### config.mk
export PLATFORM = asap7
export DESIGN_NAME = vblank_access_arbiter
export DESIGN_NICKNAME = d
export VERILOG_FILES = /design/src/rtl/vblank_access_arbiter.sv
export SDC_FILE = /design/constraint.sdc
export NUM_CORES = 1
export LEC_CHECK = 0
export ABC_AREA = 1
export BUFFER_PORTS_ARGS = -buffer_cell BUFx4_ASAP7_75t_R
export CAP_MARGIN = 10
export CORE_MARGIN = 1
export CORE_UTILIZATION = 40
export CORNER = BC
export CTS_CLUSTER_DIAMETER = 10
export DETAILED_ROUTE_END_ITERATION = 8
export PLACE_DENSITY = 0.67
export REMOVE_ABC_BUFFERS = 1
export SYNTH_ARGS = -nofsm -noshare
export SYNTH_HDL_FRONTEND = slang
export SYNTH_SLANG_ARGS = --single-unit
### constraint.sdc
# times in ps, capacitances in fF
create_clock -name pclk -period 350 [get_ports pclk]
set_input_delay 70 -clock pclk [delete_from_list [all_inputs] [get_ports pclk]]
set_output_delay 70 -clock pclk [all_outputs]
set_load 0.5 [all_outputs]
### src/rtl/vblank_access_arbiter.sv
// ============================================================================
// Module   : vblank_access_arbiter
// Brief    : Grants the board-RAM write port to one requester at a time, only
//            during vertical blanking. Also emits frame_tick and step_tick.
//            Optional macro ARB_FIXED_PRIO_EN selects fixed lowest-index
//            priority instead of round-robin.
// Revision : 1.0 - initial release
// ============================================================================
`default_nettype none

module vblank_access_arbiter #(
    parameter int NREQ            = 3,
    parameter int IDW             = 2,
    parameter int MAX_BURST       = 16,
    parameter int FRAMES_PER_STEP = 8
) (
    input  logic            pclk,
    input  logic            rst_n,
    input  logic            vblnk,
    input  logic [NREQ-1:0] req,
    output logic [NREQ-1:0] gnt,
    output logic [IDW-1:0]  gnt_id,
    output logic            busy,
    output logic            frame_tick,
    output logic            step_tick,
    output logic            overrun,
    input  logic            clr_overrun
);

    localparam logic [7:0] c_burst_last = 8'(MAX_BURST - 1);
    localparam logic [7:0] c_frame_last = 8'(FRAMES_PER_STEP - 1);
    localparam logic [IDW:0] c_nreq     = (IDW+1)'(NREQ);

    typedef enum logic [1:0] {
        S_VIDEO = 2'd0,
        S_ARB   = 2'd1,
        S_GNT   = 2'd2
    } state_t;

    state_t          r_state;
    logic            r_vblnk_q;
    logic [7:0]      r_frame_cnt;
    logic [7:0]      r_burst;
    logic [IDW-1:0]  r_ptr;
    logic [NREQ-1:0] r_gnt;
    logic [IDW-1:0]  r_gnt_id;
    logic            r_busy;
    logic            r_frame_tick;
    logic            r_step_tick;
    logic            r_overrun;

    logic            w_rise;
    logic            w_req_held;
    logic            w_release;
    logic            w_overrun_set;
    logic [NREQ-1:0] w_rot;
    logic [IDW-1:0]  w_win_off;
    logic [IDW:0]    w_win_sum;
    logic [IDW-1:0]  w_win_id;
    logic [IDW:0]    w_ptr_sum;
    logic [IDW-1:0]  w_next_ptr;

    assign w_rise     = vblnk & ~r_vblnk_q;
    // gnt is one-hot, so masking req with it yields req[gnt_id]
    assign w_req_held = |(req & r_gnt);
    assign w_release  = ~w_req_held | (r_burst == c_burst_last) | ~vblnk;
    assign w_overrun_set = (r_state == S_GNT) & ~vblnk & w_req_held;

    // Rotate requests so bit 0 is the requester at ptr; lowest set bit wins.
    assign w_rot = NREQ'({req, req} >> r_ptr);

    always_comb begin
        w_win_off = '0;
        for (int i = NREQ - 1; i >= 0; i--) begin
            if (w_rot[i]) begin
                w_win_off = IDW'(i);
            end
        end
    end

    assign w_win_sum  = {1'b0, r_ptr} + {1'b0, w_win_off};
    assign w_win_id   = (w_win_sum >= c_nreq) ? IDW'(w_win_sum - c_nreq) : IDW'(w_win_sum);
    assign w_ptr_sum  = {1'b0, r_gnt_id} + {{IDW{1'b0}}, 1'b1};
    assign w_next_ptr = (w_ptr_sum >= c_nreq) ? '0 : IDW'(w_ptr_sum);

    always_ff @(posedge pclk or negedge rst_n) begin
        if (!rst_n) begin
            r_vblnk_q    <= 1'b0;
            r_frame_cnt  <= '0;
            r_frame_tick <= 1'b0;
            r_step_tick  <= 1'b0;
        end else begin
            r_vblnk_q    <= vblnk;
            r_frame_tick <= w_rise;
            if (w_rise && (r_frame_cnt == c_frame_last)) begin
                r_step_tick <= 1'b1;
                r_frame_cnt <= '0;
            end else begin
                r_step_tick <= 1'b0;
                if (w_rise) begin
                    r_frame_cnt <= r_frame_cnt + 8'd1;
                end
            end
        end
    end

    always_ff @(posedge pclk or negedge rst_n) begin
        if (!rst_n) begin
            r_state   <= S_VIDEO;
            r_ptr     <= '0;
            r_burst   <= '0;
            r_gnt     <= '0;
            r_gnt_id  <= '0;
            r_busy    <= 1'b0;
            r_overrun <= 1'b0;
        end else begin
            if (w_overrun_set) begin
                r_overrun <= 1'b1;
            end else if (clr_overrun) begin
                r_overrun <= 1'b0;
            end

            case (r_state)
                S_VIDEO: begin
                    r_gnt    <= '0;
                    r_gnt_id <= '0;
                    r_busy   <= 1'b0;
                    if (w_rise) begin
                        r_state <= S_ARB;
                    end
                end
                S_ARB: begin
                    if (!vblnk) begin
                        r_state <= S_VIDEO;
                    end else if (|req) begin
                        r_gnt    <= {{(NREQ-1){1'b0}}, 1'b1} << w_win_id;
                        r_gnt_id <= w_win_id;
                        r_busy   <= 1'b1;
                        r_burst  <= '0;
                        r_state  <= S_GNT;
                    end
                end
                S_GNT: begin
                    if (w_release) begin
                        r_gnt    <= '0;
                        r_gnt_id <= '0;
                        r_busy   <= 1'b0;
`ifdef ARB_FIXED_PRIO_EN
                        r_ptr    <= '0;
`else
                        r_ptr    <= w_next_ptr;
`endif
                        r_state  <= vblnk ? S_ARB : S_VIDEO;
                    end else begin
                        r_burst <= r_burst + 8'd1;
                    end
                end
                default: begin
                    r_gnt    <= '0;
                    r_gnt_id <= '0;
                    r_busy   <= 1'b0;
                    r_state  <= S_VIDEO;
                end
            endcase
        end
    end

    assign gnt        = r_gnt;
    assign gnt_id     = r_gnt_id;
    assign busy       = r_busy;
    assign frame_tick = r_frame_tick;
    assign step_tick  = r_step_tick;
    assign overrun    = r_overrun;

endmodule

`default_nettype wire

### asap7_excerpts/config.mk
# Excerpt of asap7/config.mk
# A value set with ?= is a default, which the design's own settings replace.
export DONT_USE_CELLS          = *x1p*_ASAP7* *xp*_ASAP7*
export DONT_USE_CELLS          += SDF* ICG*
export IO_PLACER_H             ?= M4
export IO_PLACER_V             ?= M5
export MIN_ROUTING_LAYER       ?= M2
export MIN_CLK_ROUTING_LAYER   ?= M4
export MAX_ROUTING_LAYER       ?= M7
### asap7_excerpts/tech.lef
# Excerpt of asap7/lef/asap7_tech_1x_201209.lef
LAYER M2
  TYPE ROUTING ;
  DIRECTION HORIZONTAL ;
  WIDTH 0.018 ;
  PITCH 0.045 0.036 ;
END M2
LAYER M3
  TYPE ROUTING ;
  DIRECTION VERTICAL ;
  PITCH 0.036 ;
  WIDTH 0.018 ;
END M3
LAYER M4
  TYPE ROUTING ;
  DIRECTION HORIZONTAL ;
  PITCH 0.048 ;
  WIDTH 0.024 ;
END M4
LAYER M5
  TYPE ROUTING ;
  DIRECTION VERTICAL ;
  PITCH 0.048 ;
  WIDTH 0.024 ;
END M5
LAYER M6
  TYPE ROUTING ;
  DIRECTION HORIZONTAL ;
  PITCH 0.064 ;
  WIDTH 0.032 ;
END M6
LAYER M7
  TYPE ROUTING ;
  DIRECTION VERTICAL ;
  PITCH 0.064 ;
  WIDTH 0.032 ;
  TYPE ROUTING ;
  DIRECTION VERTICAL ;
END M7
# Excerpt of asap7/lef/asap7sc7p5t_28_R_1x_220121a.lef
SITE asap7sc7p5t
  CLASS CORE ;
  SIZE 0.054 BY 0.270 ;
END asap7sc7p5t
### asap7_excerpts/setRC.tcl
# Excerpt of asap7/setRC.tcl
# kohm/um and fF/um, for estimates until the routed wires are extracted.
set_layer_rc -layer M2 -resistance 4.62311E-02 -capacitance 1.84542E-01
set_layer_rc -layer M3 -resistance 3.63251E-02 -capacitance 1.53955E-01
set_layer_rc -layer M4 -resistance 2.03083E-02 -capacitance 1.89434E-01
set_layer_rc -layer M5 -resistance 1.93005E-02 -capacitance 1.71593E-01
set_layer_rc -layer M6 -resistance 1.18619E-02 -capacitance 1.76146E-01
set_layer_rc -layer M7 -resistance 1.25311E-02 -capacitance 1.47030E-01
set_wire_rc -signal -resistance 3.23151E-02 -capacitance 1.73323E-01
set_wire_rc -clock -resistance 5.13971E-02 -capacitance 1.44549E-01
### asap7_excerpts/cells.lib
/* Excerpt of the cell library that the flow read, with its values unchanged. It holds, for a
   selection of cell families, the type with the most instances after synthesis of the first run. It
   also covers part of the worst setup path after synthesis of the first run. Delay tables are given
   for some arcs of that path. All files have the units and conditions of the first. Other cells,
   attributes and tables are omitted. */
/* asap7/lib/NLDM/asap7sc7p5t_INVBUF_RVT_FF_nldm_220122.lib.gz */
library (asap7sc7p5t_INVBUF_RVT_FF_nldm_211120) {
  delay_model : table_lookup;
  capacitive_load_unit (1,ff);
  leakage_power_unit : "1pW";
  time_unit : "1ps";
  voltage_unit : "1V";
  input_threshold_pct_fall : 50;
  input_threshold_pct_rise : 50;
  nom_temperature : 0;
  nom_voltage : 0.77;
  output_threshold_pct_fall : 50;
  output_threshold_pct_rise : 50;
  slew_lower_threshold_pct_fall : 10;
  slew_lower_threshold_pct_rise : 10;
  slew_upper_threshold_pct_fall : 90;
  slew_upper_threshold_pct_rise : 90;
  operating_conditions (PVT_0P77V_0C) {
    process : 1;
    temperature : 0;
    voltage : 0.77;
  }
  lu_table_template (delay_template_7x7_x1) {
    variable_1 : input_net_transition;
    variable_2 : total_output_net_capacitance;
  }
  cell (INVx1_ASAP7_75t_R) {
    area : 0.04374;
    leakage_power () {
      value : 32.6162;
    }
    pin (Y) {
      direction : output;
      function : "!A";
    }
    pin (A) {
      direction : input;
      capacitance : 0.683716;
    }
  }
  cell (INVx5_ASAP7_75t_R) {
    area : 0.10206;
    pin (Y) {
      direction : output;
      function : "!A";
      timing () {
        related_pin : "A";
        timing_sense : negative_unate;
        timing_type : combinational;
        cell_rise (delay_template_7x7_x1) {
          index_1 ("5, 10, 20, 40, 80, 160, 320");
          index_2 ("2.88, 5.76, 11.52, 23.04, 46.08, 92.16, 184.32");
          values ( \
            "4.66341, 6.25112, 9.39835, 15.57, 27.9205, 52.5381, 101.83", \
            "5.95016, 7.91316, 11.0604, 17.2807, 29.599, 54.2044, 103.497", \
            "7.76345, 10.3755, 14.3689, 20.7439, 32.9083, 57.5818, 106.967", \
            "10.2751, 13.7184, 19.1328, 27.262, 40.0194, 64.739, 113.874", \
            "13.8298, 18.3732, 25.7223, 36.6503, 53.0296, 78.6271, 127.775", \
            "19.0546, 25.2255, 34.7286, 49.5907, 71.4266, 104.524, 155.611", \
            "26.9671, 35.004, 47.7473, 67.4815, 96.847, 141.231, 207.627" \
          );
        }
      }
    }
    pin (A) {
      direction : input;
      capacitance : 3.22842;
    }
  }
}
/* asap7/lib/NLDM/asap7sc7p5t_OA_RVT_FF_nldm_211120.lib.gz */
library (asap7sc7p5t_OA_RVT_FF_nldm_211120) {
  cell (OAI21x1_ASAP7_75t_R) {
    area : 0.11664;
    leakage_power () {
      value : 91.5746;
    }
    pin (Y) {
      direction : output;
      function : "(!A1 * !A2) + (!B)";
    }
    pin (A1) {
      direction : input;
      capacitance : 1.23921;
    }
    pin (A2) {
      direction : input;
      capacitance : 1.07892;
    }
    pin (B) {
      direction : input;
      capacitance : 1.37889;
    }
  }
}
/* asap7/lib/NLDM/asap7sc7p5t_SIMPLE_RVT_FF_nldm_211120.lib.gz */
library (asap7sc7p5t_SIMPLE_RVT_FF_nldm_250407) {
  lu_table_template (delay_template_7x7) {
    variable_1 : input_net_transition;
    variable_2 : total_output_net_capacitance;
  }
  cell (NAND2x1_ASAP7_75t_R) {
    area : 0.08748;
    cell_leakage_power : 73.0228;
    leakage_power () {
      value : 73.0228;
    }
    pin (Y) {
      direction : output;
      function : "(!A) + (!B)";
    }
    pin (A) {
      direction : input;
      capacitance : 1.07898;
    }
    pin (B) {
      direction : input;
      capacitance : 1.08055;
    }
  }
  cell (NAND2x2_ASAP7_75t_R) {
    area : 0.1458;
    pin (Y) {
      direction : output;
      function : "(!A) + (!B)";
      timing () {
        related_pin : "B";
        timing_sense : negative_unate;
        timing_type : combinational;
        cell_rise (delay_template_7x7) {
          index_1 ("5, 10, 20, 40, 80, 160, 320");
          index_2 ("1.44, 2.88, 5.76, 11.52, 23.04, 46.08, 92.16");
          values ( \
            "6.34255, 8.44249, 12.4331, 20.1678, 35.4578, 65.9191, 126.773", \
            "7.92297, 10.0419, 14.0515, 21.8378, 37.182, 67.673, 128.519", \
            "10.1703, 12.9648, 17.418, 25.23, 40.6147, 71.1516, 132.055", \
            "13.4707, 17.103, 22.9483, 32.1045, 47.5638, 78.1597, 139.102", \
            "18.4065, 23.1983, 30.8732, 42.9056, 61.3501, 92.3147, 153.208", \
            "26.0384, 32.2279, 42.4121, 58.3301, 82.613, 119.963, 181.664", \
            "38.362, 46.5426, 59.8287, 80.7345, 113.105, 162.384, 237.035" \
          );
        }
      }
    }
    pin (A) {
      direction : input;
      capacitance : 2.09909;
    }
    pin (B) {
      direction : input;
      capacitance : 2.22176;
    }
  }
  cell (NOR2x1_ASAP7_75t_R) {
    area : 0.08748;
    cell_leakage_power : 45.8729;
    leakage_power () {
      value : 45.8729;
    }
    pin (Y) {
      direction : output;
      function : "(!A * !B)";
    }
    pin (A) {
      direction : input;
      capacitance : 1.08944;
    }
    pin (B) {
      direction : input;
      capacitance : 1.10419;
    }
  }
}
/* asap7/lib/NLDM/asap7sc7p5t_SEQ_RVT_FF_nldm_220123.lib */
library (asap7sc7p5t_SEQ_RVT_FF_nldm_220123) {
  cell (DFFASRHQNx1_ASAP7_75t_R) {
    area : 0.37908;
    leakage_power () {
      value : 190.671;
    }
    pin (QN) {
      direction : output;
      function : "IQN";
    }
    pin (CLK) {
      direction : input;
      capacitance : 0.503152;
    }
    pin (D) {
      direction : input;
      capacitance : 0.623429;
    }
    pin (RESETN) {
      direction : input;
      capacitance : 0.802909;
    }
    pin (SETN) {
      direction : input;
      capacitance : 1.16446;
    }
    ff (IQN,IQNN) {
      clear : "!SETN";
      clocked_on : "CLK";
      next_state : "!D";
      preset : "!RESETN";
    }
  }
}
* Cells and area after synthesis of the first run, for the excerpt's cell types
** Instances and area
- DFFASRHQNx1 :: number 28, area of all instances 10.614 µm²
- INVx1 :: number 24, area of all instances 1.050 µm²
- NOR2x1 :: number 18, area of all instances 1.575 µm²
- NAND2x1 :: number 17, area of all instances 1.487 µm²
- OAI21x1 :: number 10, area of all instances 1.166 µm²
- NAND2x2 :: number 4, area of all instances 0.583 µm²
- INVx5 :: number 2, area of all instances 0.204 µm²
- types not in the excerpt (26) :: number 78, area of all instances 9.054 µm²
- total :: number 181, area of all instances 25.734 µm²

* Worst setup path after synthesis of the first run, arc by arc
OpenSTA, ideal clock, no wires.
** Start of the path
- Path type :: input to register
- Arrival at the input port :: 70.0 ps
** Arcs
- INVx4 :: arc A->Y, transitions fall->rise, input transition 0.0 ps, load 3.87 fF, arc delay 4.1 ps
- AND3x2 :: arc B->Y, transitions rise->rise, input transition 6.3 ps, load 2.88 fF, arc delay 23.7 ps
- NOR2x2 :: arc B->Y, transitions rise->fall, input transition 14.7 ps, load 2.34 fF, arc delay 9.4 ps
- AND2x4 :: arc A->Y, transitions fall->fall, input transition 10.2 ps, load 8.23 fF, arc delay 19.9 ps
- INVx5 :: arc A->Y, transitions fall->rise, input transition 13.6 ps, load 3.86 fF, arc delay 7.3 ps
- OAI21x1 :: arc B->Y, transitions rise->fall, input transition 8.6 ps, load 6.33 fF, arc delay 18.9 ps
- NAND2x2 :: arc B->Y, transitions fall->rise, input transition 33.7 ps, load 1.73 fF, arc delay 13.1 ps
- OA21x2 :: arc B->Y, transitions rise->rise, input transition 14.6 ps, load 0.62 fF, arc delay 16.5 ps
** At the end point
- Arrival :: 183.0 ps
- Data required time :: 335.3 ps
- Slack :: 152.3 ps

==> results of run 1 <==
==> per-layer routing <==
metal  track usage [%]  part of all wire, %
M7                   0                    0
M2                11.1                   42
M5                1.06                  2.2
M6                   0                    0
M4                1.71                  6.6
M3                9.84                   49
==> worst register-to-register path, delay by kind of cell (launching register included) <==
| family | cells | stage delay [ps] |
|---|---|---|
| buffers and inverters | 1 | 29 |
| flip-flops | 1 | 88 |
| XOR/XNOR | 1 | 20 |
| AND/OR/NAND/NOR | 4 | 67 |
| AO/OA/AOI/OAI | 3 | 34 |
==> flip-flops by register name, indices dropped and copies added, names as in the netlist <==
signal       flops
step_tick        1
r_frame_cnt      8
r_burst          8
busy             1
r_ptr            2
gnt              3
frame_tick       1
r_vblnk_q        1
overrun          1
r_state          2
==> power by group through the flow <==
stage	Sequential, mW	Clock (mW)	Combinational, mW
3_3_place_gp	0.187	0	0.287
4_1_cts	0.185	0.0524	0.289
5_1_grt	0.187	0.0544	0.302
2_1_floorplan	0.184	0	0.249
3_5_place_dp	0.188	0	0.288
6_report	0.184	0.0500	0.287
==> per-stage QoR <==
step	instances	setup WS, ps	power (mW)	instance area, um2
6_report	282	97.7	0.521	30.0
2_1_floorplan	205	119	0.432	26.5
5_1_grt	282	91.9	0.543	30.0
3_3_place_gp	278	110	0.474	29.7
4_1_cts	282	99.4	0.526	30.0
3_5_place_dp	278	107	0.476	29.7
==> Yosys cell counts (2+ instances only) <==
cell type | number | share of area, %
AND2x2 | 8 | 2.7
AND2x4 | 2 | 1.1
AND3x1 | 6 | 2.0
AND4x1 | 3 | 1.2
AO21x1 | 7 | 2.4
AO21x2 | 2 | 0.79
AO22x2 | 3 | 1.7
AOI21x1 | 8 | 3.6
BUFx2 | 2 | 0.57
DFFASRHQNx1 | 28 | 41
INVx1 | 24 | 4.1
INVx2 | 6 | 1.4
INVx5 | 2 | 0.79
NAND2x1 | 17 | 5.8
NAND2x2 | 4 | 2.3
NOR2x1 | 18 | 6.1
NOR2x2 | 4 | 2.3
OA21x2 | 2 | 0.79
OAI21x1 | 10 | 4.5
OAI22x1 | 2 | 1.1
XNOR2x2 | 2 | 1.2
XOR2x1 | 2 | 1.4
XOR2x2 | 9 | 5.6
==> layout make-up <==
cell class,count,area share (%)
Multi-Input combinational cell,115,43.0
Inverter,34,5.88
Clock inverter,1,0.243
Timing Repair Buffer,15,5.10
Tap cell,58,5.63
Tie cell,28,4.08
Clock buffer,3,0.729
Sequential cell,28,35.4
==> cells by family (layout without fill, tap and decap cells) <==
family	after synthesis	in the layout	share of synthesized area, %
AOI/OAI and AO/OA	36	36	16.4
and+or+nand+nor	65	65	24.9
DFF	28	28	41.2
xor gates and xnor gates	14	14	8.90
buffers and inverters	37	53	8.44
other	1	28	0.170
==> path summary, 6_finish.rpt <==
path                                            from                    endpoint  slack (ps)  depth (start not counted)
worst max-delay path            r_ptr[0]$_DFFE_PN0P_          gnt[1]$_DFFE_PN0P_          98                          9
worst min-delay path                           rst_n  r_frame_cnt[2]$_DFFE_PN0P_          31                          1
worst max register to register  r_ptr[0]$_DFFE_PN0P_          gnt[1]$_DFFE_PN0P_          98                          9
worst min register to register   overrun$_DFFE_PN0P_         overrun$_DFFE_PN0P_          40                          1
max in group asynchronous                      rst_n            busy$_DFFE_PN0P_         296                          1
min in group pclk                              vblnk         r_vblnk_q$_DFF_PN0_          35                          1
==> qor.yml, run 1 <==
final_nets: 232
clockRootBuffer: "BUFx2"
fin_util_pct: 48.0
grt_pass1_vias: 1540
worst_pin_slew_ps: 101
die_y_um: 10.0
path_clk_slew_ps: 36
wl_per_cell_um: 1.28
die_w_um: 10.0
core.rowCount: 29
htreeDepth: 1
clock_sinks: 28
postCtsSetupRepairBufs: 0
cts_tree: "done"
switching_share_pct: 43.5
avgSynthCellArea_um2: 0.142
internal-power_mw: 0.295
n_fill_cell: 328
area_growth_pct: 16.7
setup_violations: 0
cts_buffers: 3
boundaryPins: 16
synth_cells: 181
critPathCaptureType: "flip-flop"
routed-wl-m3_um: 176
crit_chain: "INVx2 -> NAND2x1 -> AOI21x1 -> NOR2x1 -> AOI21x1 -> NOR2x2 -> NOR2x2 -> XOR2x1 -> OAI21x1"
tns_ps: 0
seqPwrFrac_pct: 35.3
ff_latch_area_um2: 10.6
worst-path-buf-inv: 1
max_stage_delay_ps: 88
multi_input_area_um2: 12.9
drtPass1Iterations: 2
pwr-share-clk_pct: 9.6
required_ps: 375
grt_max_degree: 29
vdd_drop_max_mv: 3.21
async_flop_share_pct: 100
p_per_area_nw_per_um2: 17400
seq_area_frac_synth_pct: 41.2
drt_iter0_drc: 11
place_congestion: 0.508
switchingPower_mw: 0.227
rsz0062_at_grt: "no"
grtUsageTotal_pct: 4.88
cp_slowest_cell: "DFFASRHQNx1"
clock_latency_ps: 38
period_needed_ps: 252
layout_common_cells: "28 x DFFASRHQNx1, 28 x TIEHIx1, 24 x INVx1"
vias: 1511
grt_pass1_wl_um: 647
ys_ff_latch: 28
postCtsHoldBufs: 0
dieArea_um2: 100
clock_path_buffers: 2
diodes: 0
p_leak_nw: 15.4
core_area_um2: 62.6
ys_types: 33
m2_length_um: 150
wirelength_um: 361
syn_area_um2: 25.7
place_hpwl_um: 285
cts_resized: 0
holdWs_ps: 31.1
routed_via_density: 5.36
fin_skew_ps: 3.82
arrival_ps: 277
drive_gt1_share_pct: 30.4
yosys_warnings: 1
synthFlopType: "DFFASRHQNx1"
dr_wl_m4_um: 24
crit_type: "reg2reg"
hold_class: "in2async"
grt_overflow: 0
crit_family: "flip-flops"
finalCritPeriodShare_pct: 72.1
final_antenna_net_count: 0
drc: 0
relSlewSlack_pct: 68.5
comb_power_share_pct: 55.1
slew_violations: 0
start_util_pct: 41.1
hold_viol: 0
fmax_mhz: 3960
start_kind: "flip-flop"
cap_violations: 0
outcome: "finished, final reports clean"
path_max_fanout: 12
io_buffers: 15
Power figures use the tool's default switching activity.
==> run 2: changes to the inputs <==
Clock period 350 ps to 260 ps, I/O delays scaled along.
==> qor.yml, run 2 (same netlist as run 1, synthesis figures left out) <==
vias: 1491
worst_pin_slew_ps: 65.6
hold_viol: 0
crit_start: "r_ptr[0]$_DFFE_PN0P_"
area_growth_pct: 17.7
holdWs_ps: 15.5
finalCritPeriodShare_pct: 85.0
boundaryPins: 16
critPathCaptureType: "flip-flop"
crit_end: "gnt[1]$_DFFE_PN0P_"
required_ps: 288
core.rowCount: 29
rsz0062_at_grt: "no"
grt_overflow: 0
p_leak_nw: 15.7
setup_slack_ps: 39.0
setup_violations: 0
wl_per_cell_um: 1.28
grt_pass1_wl_um: 627
die_w_um: 10.0
start_util_pct: 41.1
r2r-end: "gnt[1]$_DFFE_PN0P_"
path_clk_slew_ps: 33
clock_path_buffers: 2
reg2regPathDepth: 9
place_hpwl_um: 288
slew_violations: 0
drtPass1Iterations: 2
outcome: "finished, final reports clean"
place_congestion: 0.529
tns_ps: 0
grt_pass1_vias: 1485
clock_latency_ps: 38
placed_area_um2: 29.9
dr_wl_m4_um: 23
io_buffers: 15
diodes: 0
vdd_drop_max_mv: 3.95
reg2reg_from: "r_ptr[0]$_DFFE_PN0P_"
fmax_mhz: 4520
cap_violations: 0
period_needed_ps: 221
final_nets: 234
postCtsSetupRepairBufs: 0
final_cell_count_no_fill: 284
start_kind: "flip-flop"
dieArea_um2: 100
cts_resized: 0
crit_type: "reg2reg"
drt_iter0_drc: 32
core_area_um2: 62.6
place_ws_ps: 42.0
arrival_ps: 249
cts_buffers: 3
wirelength_um: 363
p_per_area_nw_per_um2: 23900
hold_class: "in2async"
grt_max_degree: 29
final_antenna_net_count: 0
drc: 0
die_y_um: 10.0
final_area_um2: 30.3
relSlewSlack_pct: 79.5
clock_sinks: 28
dp_cells: 280
postCtsHoldBufs: 0
routed-wl-m3_um: 180
cts_tree: "done"
drive_gt1_share_pct: 31.0
grtUsageTotal_pct: 4.77
reg2reg_setup_slack_ps: 39
m2_length_um: 149
path_max_fanout: 8
clockRootBuffer: "BUFx2"
htreeDepth: 1
routed_via_density: 5.25
layout_common_cells: "28 x DFFASRHQNx1, 28 x TIEHIx1, 24 x INVx1"
fin_skew_ps: 4.08
-- run 2: cell count changes in the layout (fill, tap and decap cells not counted) --
cell   change
BUFx3      +2
BUFx8      +1
INVx3      -1
-- run 2: worst min path at each step --
stage,startpoint,end,slack (ps),cells past startpoint
6_report,rst_n,r_frame_cnt[0]$_DFFE_PN0P_,16,1
5_1_grt,rst_n,r_frame_cnt[0]$_DFFE_PN0P_,16,1
4_1_cts,vblnk,r_vblnk_q$_DFF_PN0_,18,1
3_5_place_dp,r_burst[2]$_DFFE_PN0P_,r_burst[2]$_DFFE_PN0P_,39,1
3_3_place_gp,r_burst[2]$_DFFE_PN0P_,r_burst[2]$_DFFE_PN0P_,39,1
2_1_floorplan,rst_n,busy$_DFFE_PN0P_,35,0
-- run 2: report_power, final --
part           switching [mW]  internal [mW]  leakage (nW)
clock                  0.0464         0.0332         0.283
combinational           0.213          0.190          12.3
sequential             0.0457          0.195          3.05
-- run 2: final cells by class --
cell class / count / area (um2)
Clock buffer: 4 / 0.394
Fill cell: 340 / 32.3
Inverter: 34 / 1.76
Multi-Input combinational cell: 115 / 12.9
Sequential cell: 28 / 10.6
Tap cell: 58 / 1.69
Tie cell: 28 / 1.22
Timing Repair Buffer: 17 / 1.71
-- run 2: metal layers --
metal / vias to the layer above / share of wire (%) / track usage, %
M4: 10 / 6.3 / 1.67
M6: 0 / 0 / 0
M2: 822 / 41 / 11.0
M5: 0 / 2.5 / 1.15
M1: 618 / - / -
M7: - / 0 / 0
M3: 41 / 50 / 9.49
-- run 2: through the flow --
stage / utilization, % / total power, mW
CTS: 48.4 / 0.728
detailed placement: 47.8 / 0.648
floorplan: - / 0.582
finish: 48.4 / 0.723
global route: 48.4 / 0.749
global placement: 47.8 / 0.647
-- run 2: worst max-delay path, cell delays in order, from the launching register on --
cell         delay, ps
DFFASRHQNx1         70
INVx2               22
NAND2x1             18
AOI21x1             10
NOR2x1              18
AOI21x1             15
NOR2x2              16
NOR2x2              13
XOR2x1              20
OAI21x1              9
==> run 3: changes to the inputs <==
Settings changed: PLACE_DENSITY 0.67 to 0.69.
Clock period 260 ps to 195 ps, I/O delays scaled along.
==> qor.yml, run 3 (same netlist as run 1, synthesis figures left out) <==
wirelength_um: 392
postCtsHoldBufs: 0
drt_iter0_drc: 29
violations: "setup timing"
routed_via_density: 5.32
path_clk_slew_ps: 35
core_area_um2: 62.6
fin_skew_ps: 3.69
start_util_pct: 41.1
slew_violations: 0
n_fill_cell: 338
drive_gt1_share_pct: 37.6
finalPower_mw: 1.05
place_hpwl_um: 294
hold_viol: 0
setup_slack_ps: -6.17
layout_common_cells: "28 x DFFASRHQNx1, 28 x TIEHIx1, 24 x INVx1"
die_y_um: 10.0
die_w_um: 10.0
final_antenna_net_count: 0
period_needed_ps: 201
dieArea_um2: 100
multi_input_area_um2: 13.2
worst_pin_slew_ps: 54.3
place_congestion: 0.523
reg2regPathDepth: 10
crit_type: "reg2reg"
outcome: "finished, violations left"
boundaryPins: 16
cts_buffers: 3
wl_per_cell_um: 1.31
finalCritPeriodShare_pct: 103
final_nets: 250
hold_class: "in2async"
p_leak_nw: 17.5
vdd_drop_max_mv: 6.08
required_ps: 220
rsz0062_at_grt: "yes"
path_max_fanout: 5
p_per_area_nw_per_um2: 32700
grt_overflow: 0
clockRootBuffer: "BUFx2"
fmax_mhz: 4970
grt_max_degree: 29
io_buffers: 15
area_growth_pct: 24.6
clock_sinks: 28
clock_latency_ps: 38
ff_latch_area_um2: 10.6
clock_path_buffers: 2
crit_chain: "BUFx6f -> INVx5 -> NAND2x2 -> AOI21x1 -> NOR2x1 -> AOI21x1 -> NOR2x2 -> NOR2x2 -> XOR2x1 -> OAI21x1"
cap_violations: 0
arrival_ps: 226
start_kind: "flip-flop"
drtPass1Iterations: 3
holdWs_ps: 1.99
drc: 0
critPathCaptureType: "flip-flop"
cts_tree: "done"
r2r-end: "gnt[1]$_DFFE_PN0P_"
grt_pass1_wl_um: 689
cp_slowest_cell: "DFFASRHQNx1"
core.rowCount: 29
reg2reg_from: "r_ptr[0]$_DFFE_PN0P_"
vias: 1596
diodes: 0
reg2reg_setup_slack_ps: -6
grtUsageTotal_pct: 5.22
max_stage_delay_ps: 52
htreeDepth: 1
relSlewSlack_pct: 83.0
grt_pass1_vias: 1553
setup_violations: 3
==> run 3: cell count changes in the layout (fill, tap and decap cells not counted), sizes merged <==
| cell | change |
|---|---|
| INV | +1 |
| BUF | +15 |
==> run 3: layout make-up <==
class | count | share of cell area, %
Tap cell | 58 | 5.28
Clock buffer | 3 | 0.682
Multi-Input combinational cell | 115 | 41.2
Inverter | 34 | 5.64
Clock inverter | 1 | 0.227
Timing Repair Buffer | 33 | 10.1
Sequential cell | 28 | 33.1
Tie cell | 28 | 3.82
==> run 3: what timing repair did <==
action,in CTS,in global routing
pin swaps,11,3
cloned,1,0
gates resized for setup,10,0
setup endpoints to repair,3,4
setup buffers,3,3
==> run 3: worst max-delay path: cells and delay by family (launching register included) <==
kind / cells / cell delay (ps)
AOI/OAI and AO/OA: 3 / 32
xor gates and xnor gates: 1 / 20
and+or+nand+nor: 4 / 55
DFF: 1 / 52
buffers and inverters: 2 / 26
==> run 3: per-stage QoR <==
stage | util, % | setup TNS, ps | cells | area, um2 | setup slack, ps
final | 51.2 | -14.9 | 300 | 32.1 | -6.17
after global routing | 51.2 | -33.8 | 300 | 32.1 | -13.1
after CTS | 50.8 | -9.02 | 297 | 31.8 | -4.06
after detailed placement | 49.2 | -4.12 | 289 | 30.8 | -2.20
after global placement | 49.2 | -4.85 | 289 | 30.8 | -2.84
after floorplan | - | -104 | 205 | 26.5 | -36.2
==> run 3: worst max path at each step <==
stage | from | to | slack (ps) | cells past startpoint
3_3_place_gp | r_ptr[0]$_DFFE_PN0P_ | gnt[1]$_DFFE_PN0P_ | -3 | 10
2_1_floorplan | r_ptr[0]$_DFFE_PN0P_ | gnt[1]$_DFFE_PN0P_ | -36 | 9
4_1_cts | r_ptr[0]$_DFFE_PN0P_ | gnt[1]$_DFFE_PN0P_ | -4 | 10
3_5_place_dp | r_ptr[0]$_DFFE_PN0P_ | gnt[1]$_DFFE_PN0P_ | -2 | 10
5_1_grt | r_ptr[0]$_DFFE_PN0P_ | gnt[1]$_DFFE_PN0P_ | -13 | 10
6_report | r_ptr[0]$_DFFE_PN0P_ | gnt[1]$_DFFE_PN0P_ | -6 | 10
==> run 3: metal layers <==
metal	global-route usage [%]	vias to the layer above	wire (um)
M3	10.6	39	200
M6	0	0	0
M5	1.36	0	12
M2	12.0	892	168
M7	0	-	0
M1	-	651	-
M4	1.47	14	11
==> run 3: power breakdown <==
part | switching [mW] | internal [mW] | total [mW]
clock | 0.0658 | 0.0243 | 0.0902
combinational | 0.327 | 0.324 | 0.652
sequential | 0.0489 | 0.259 | 0.308
total | 0.442 | 0.608 | 1.05
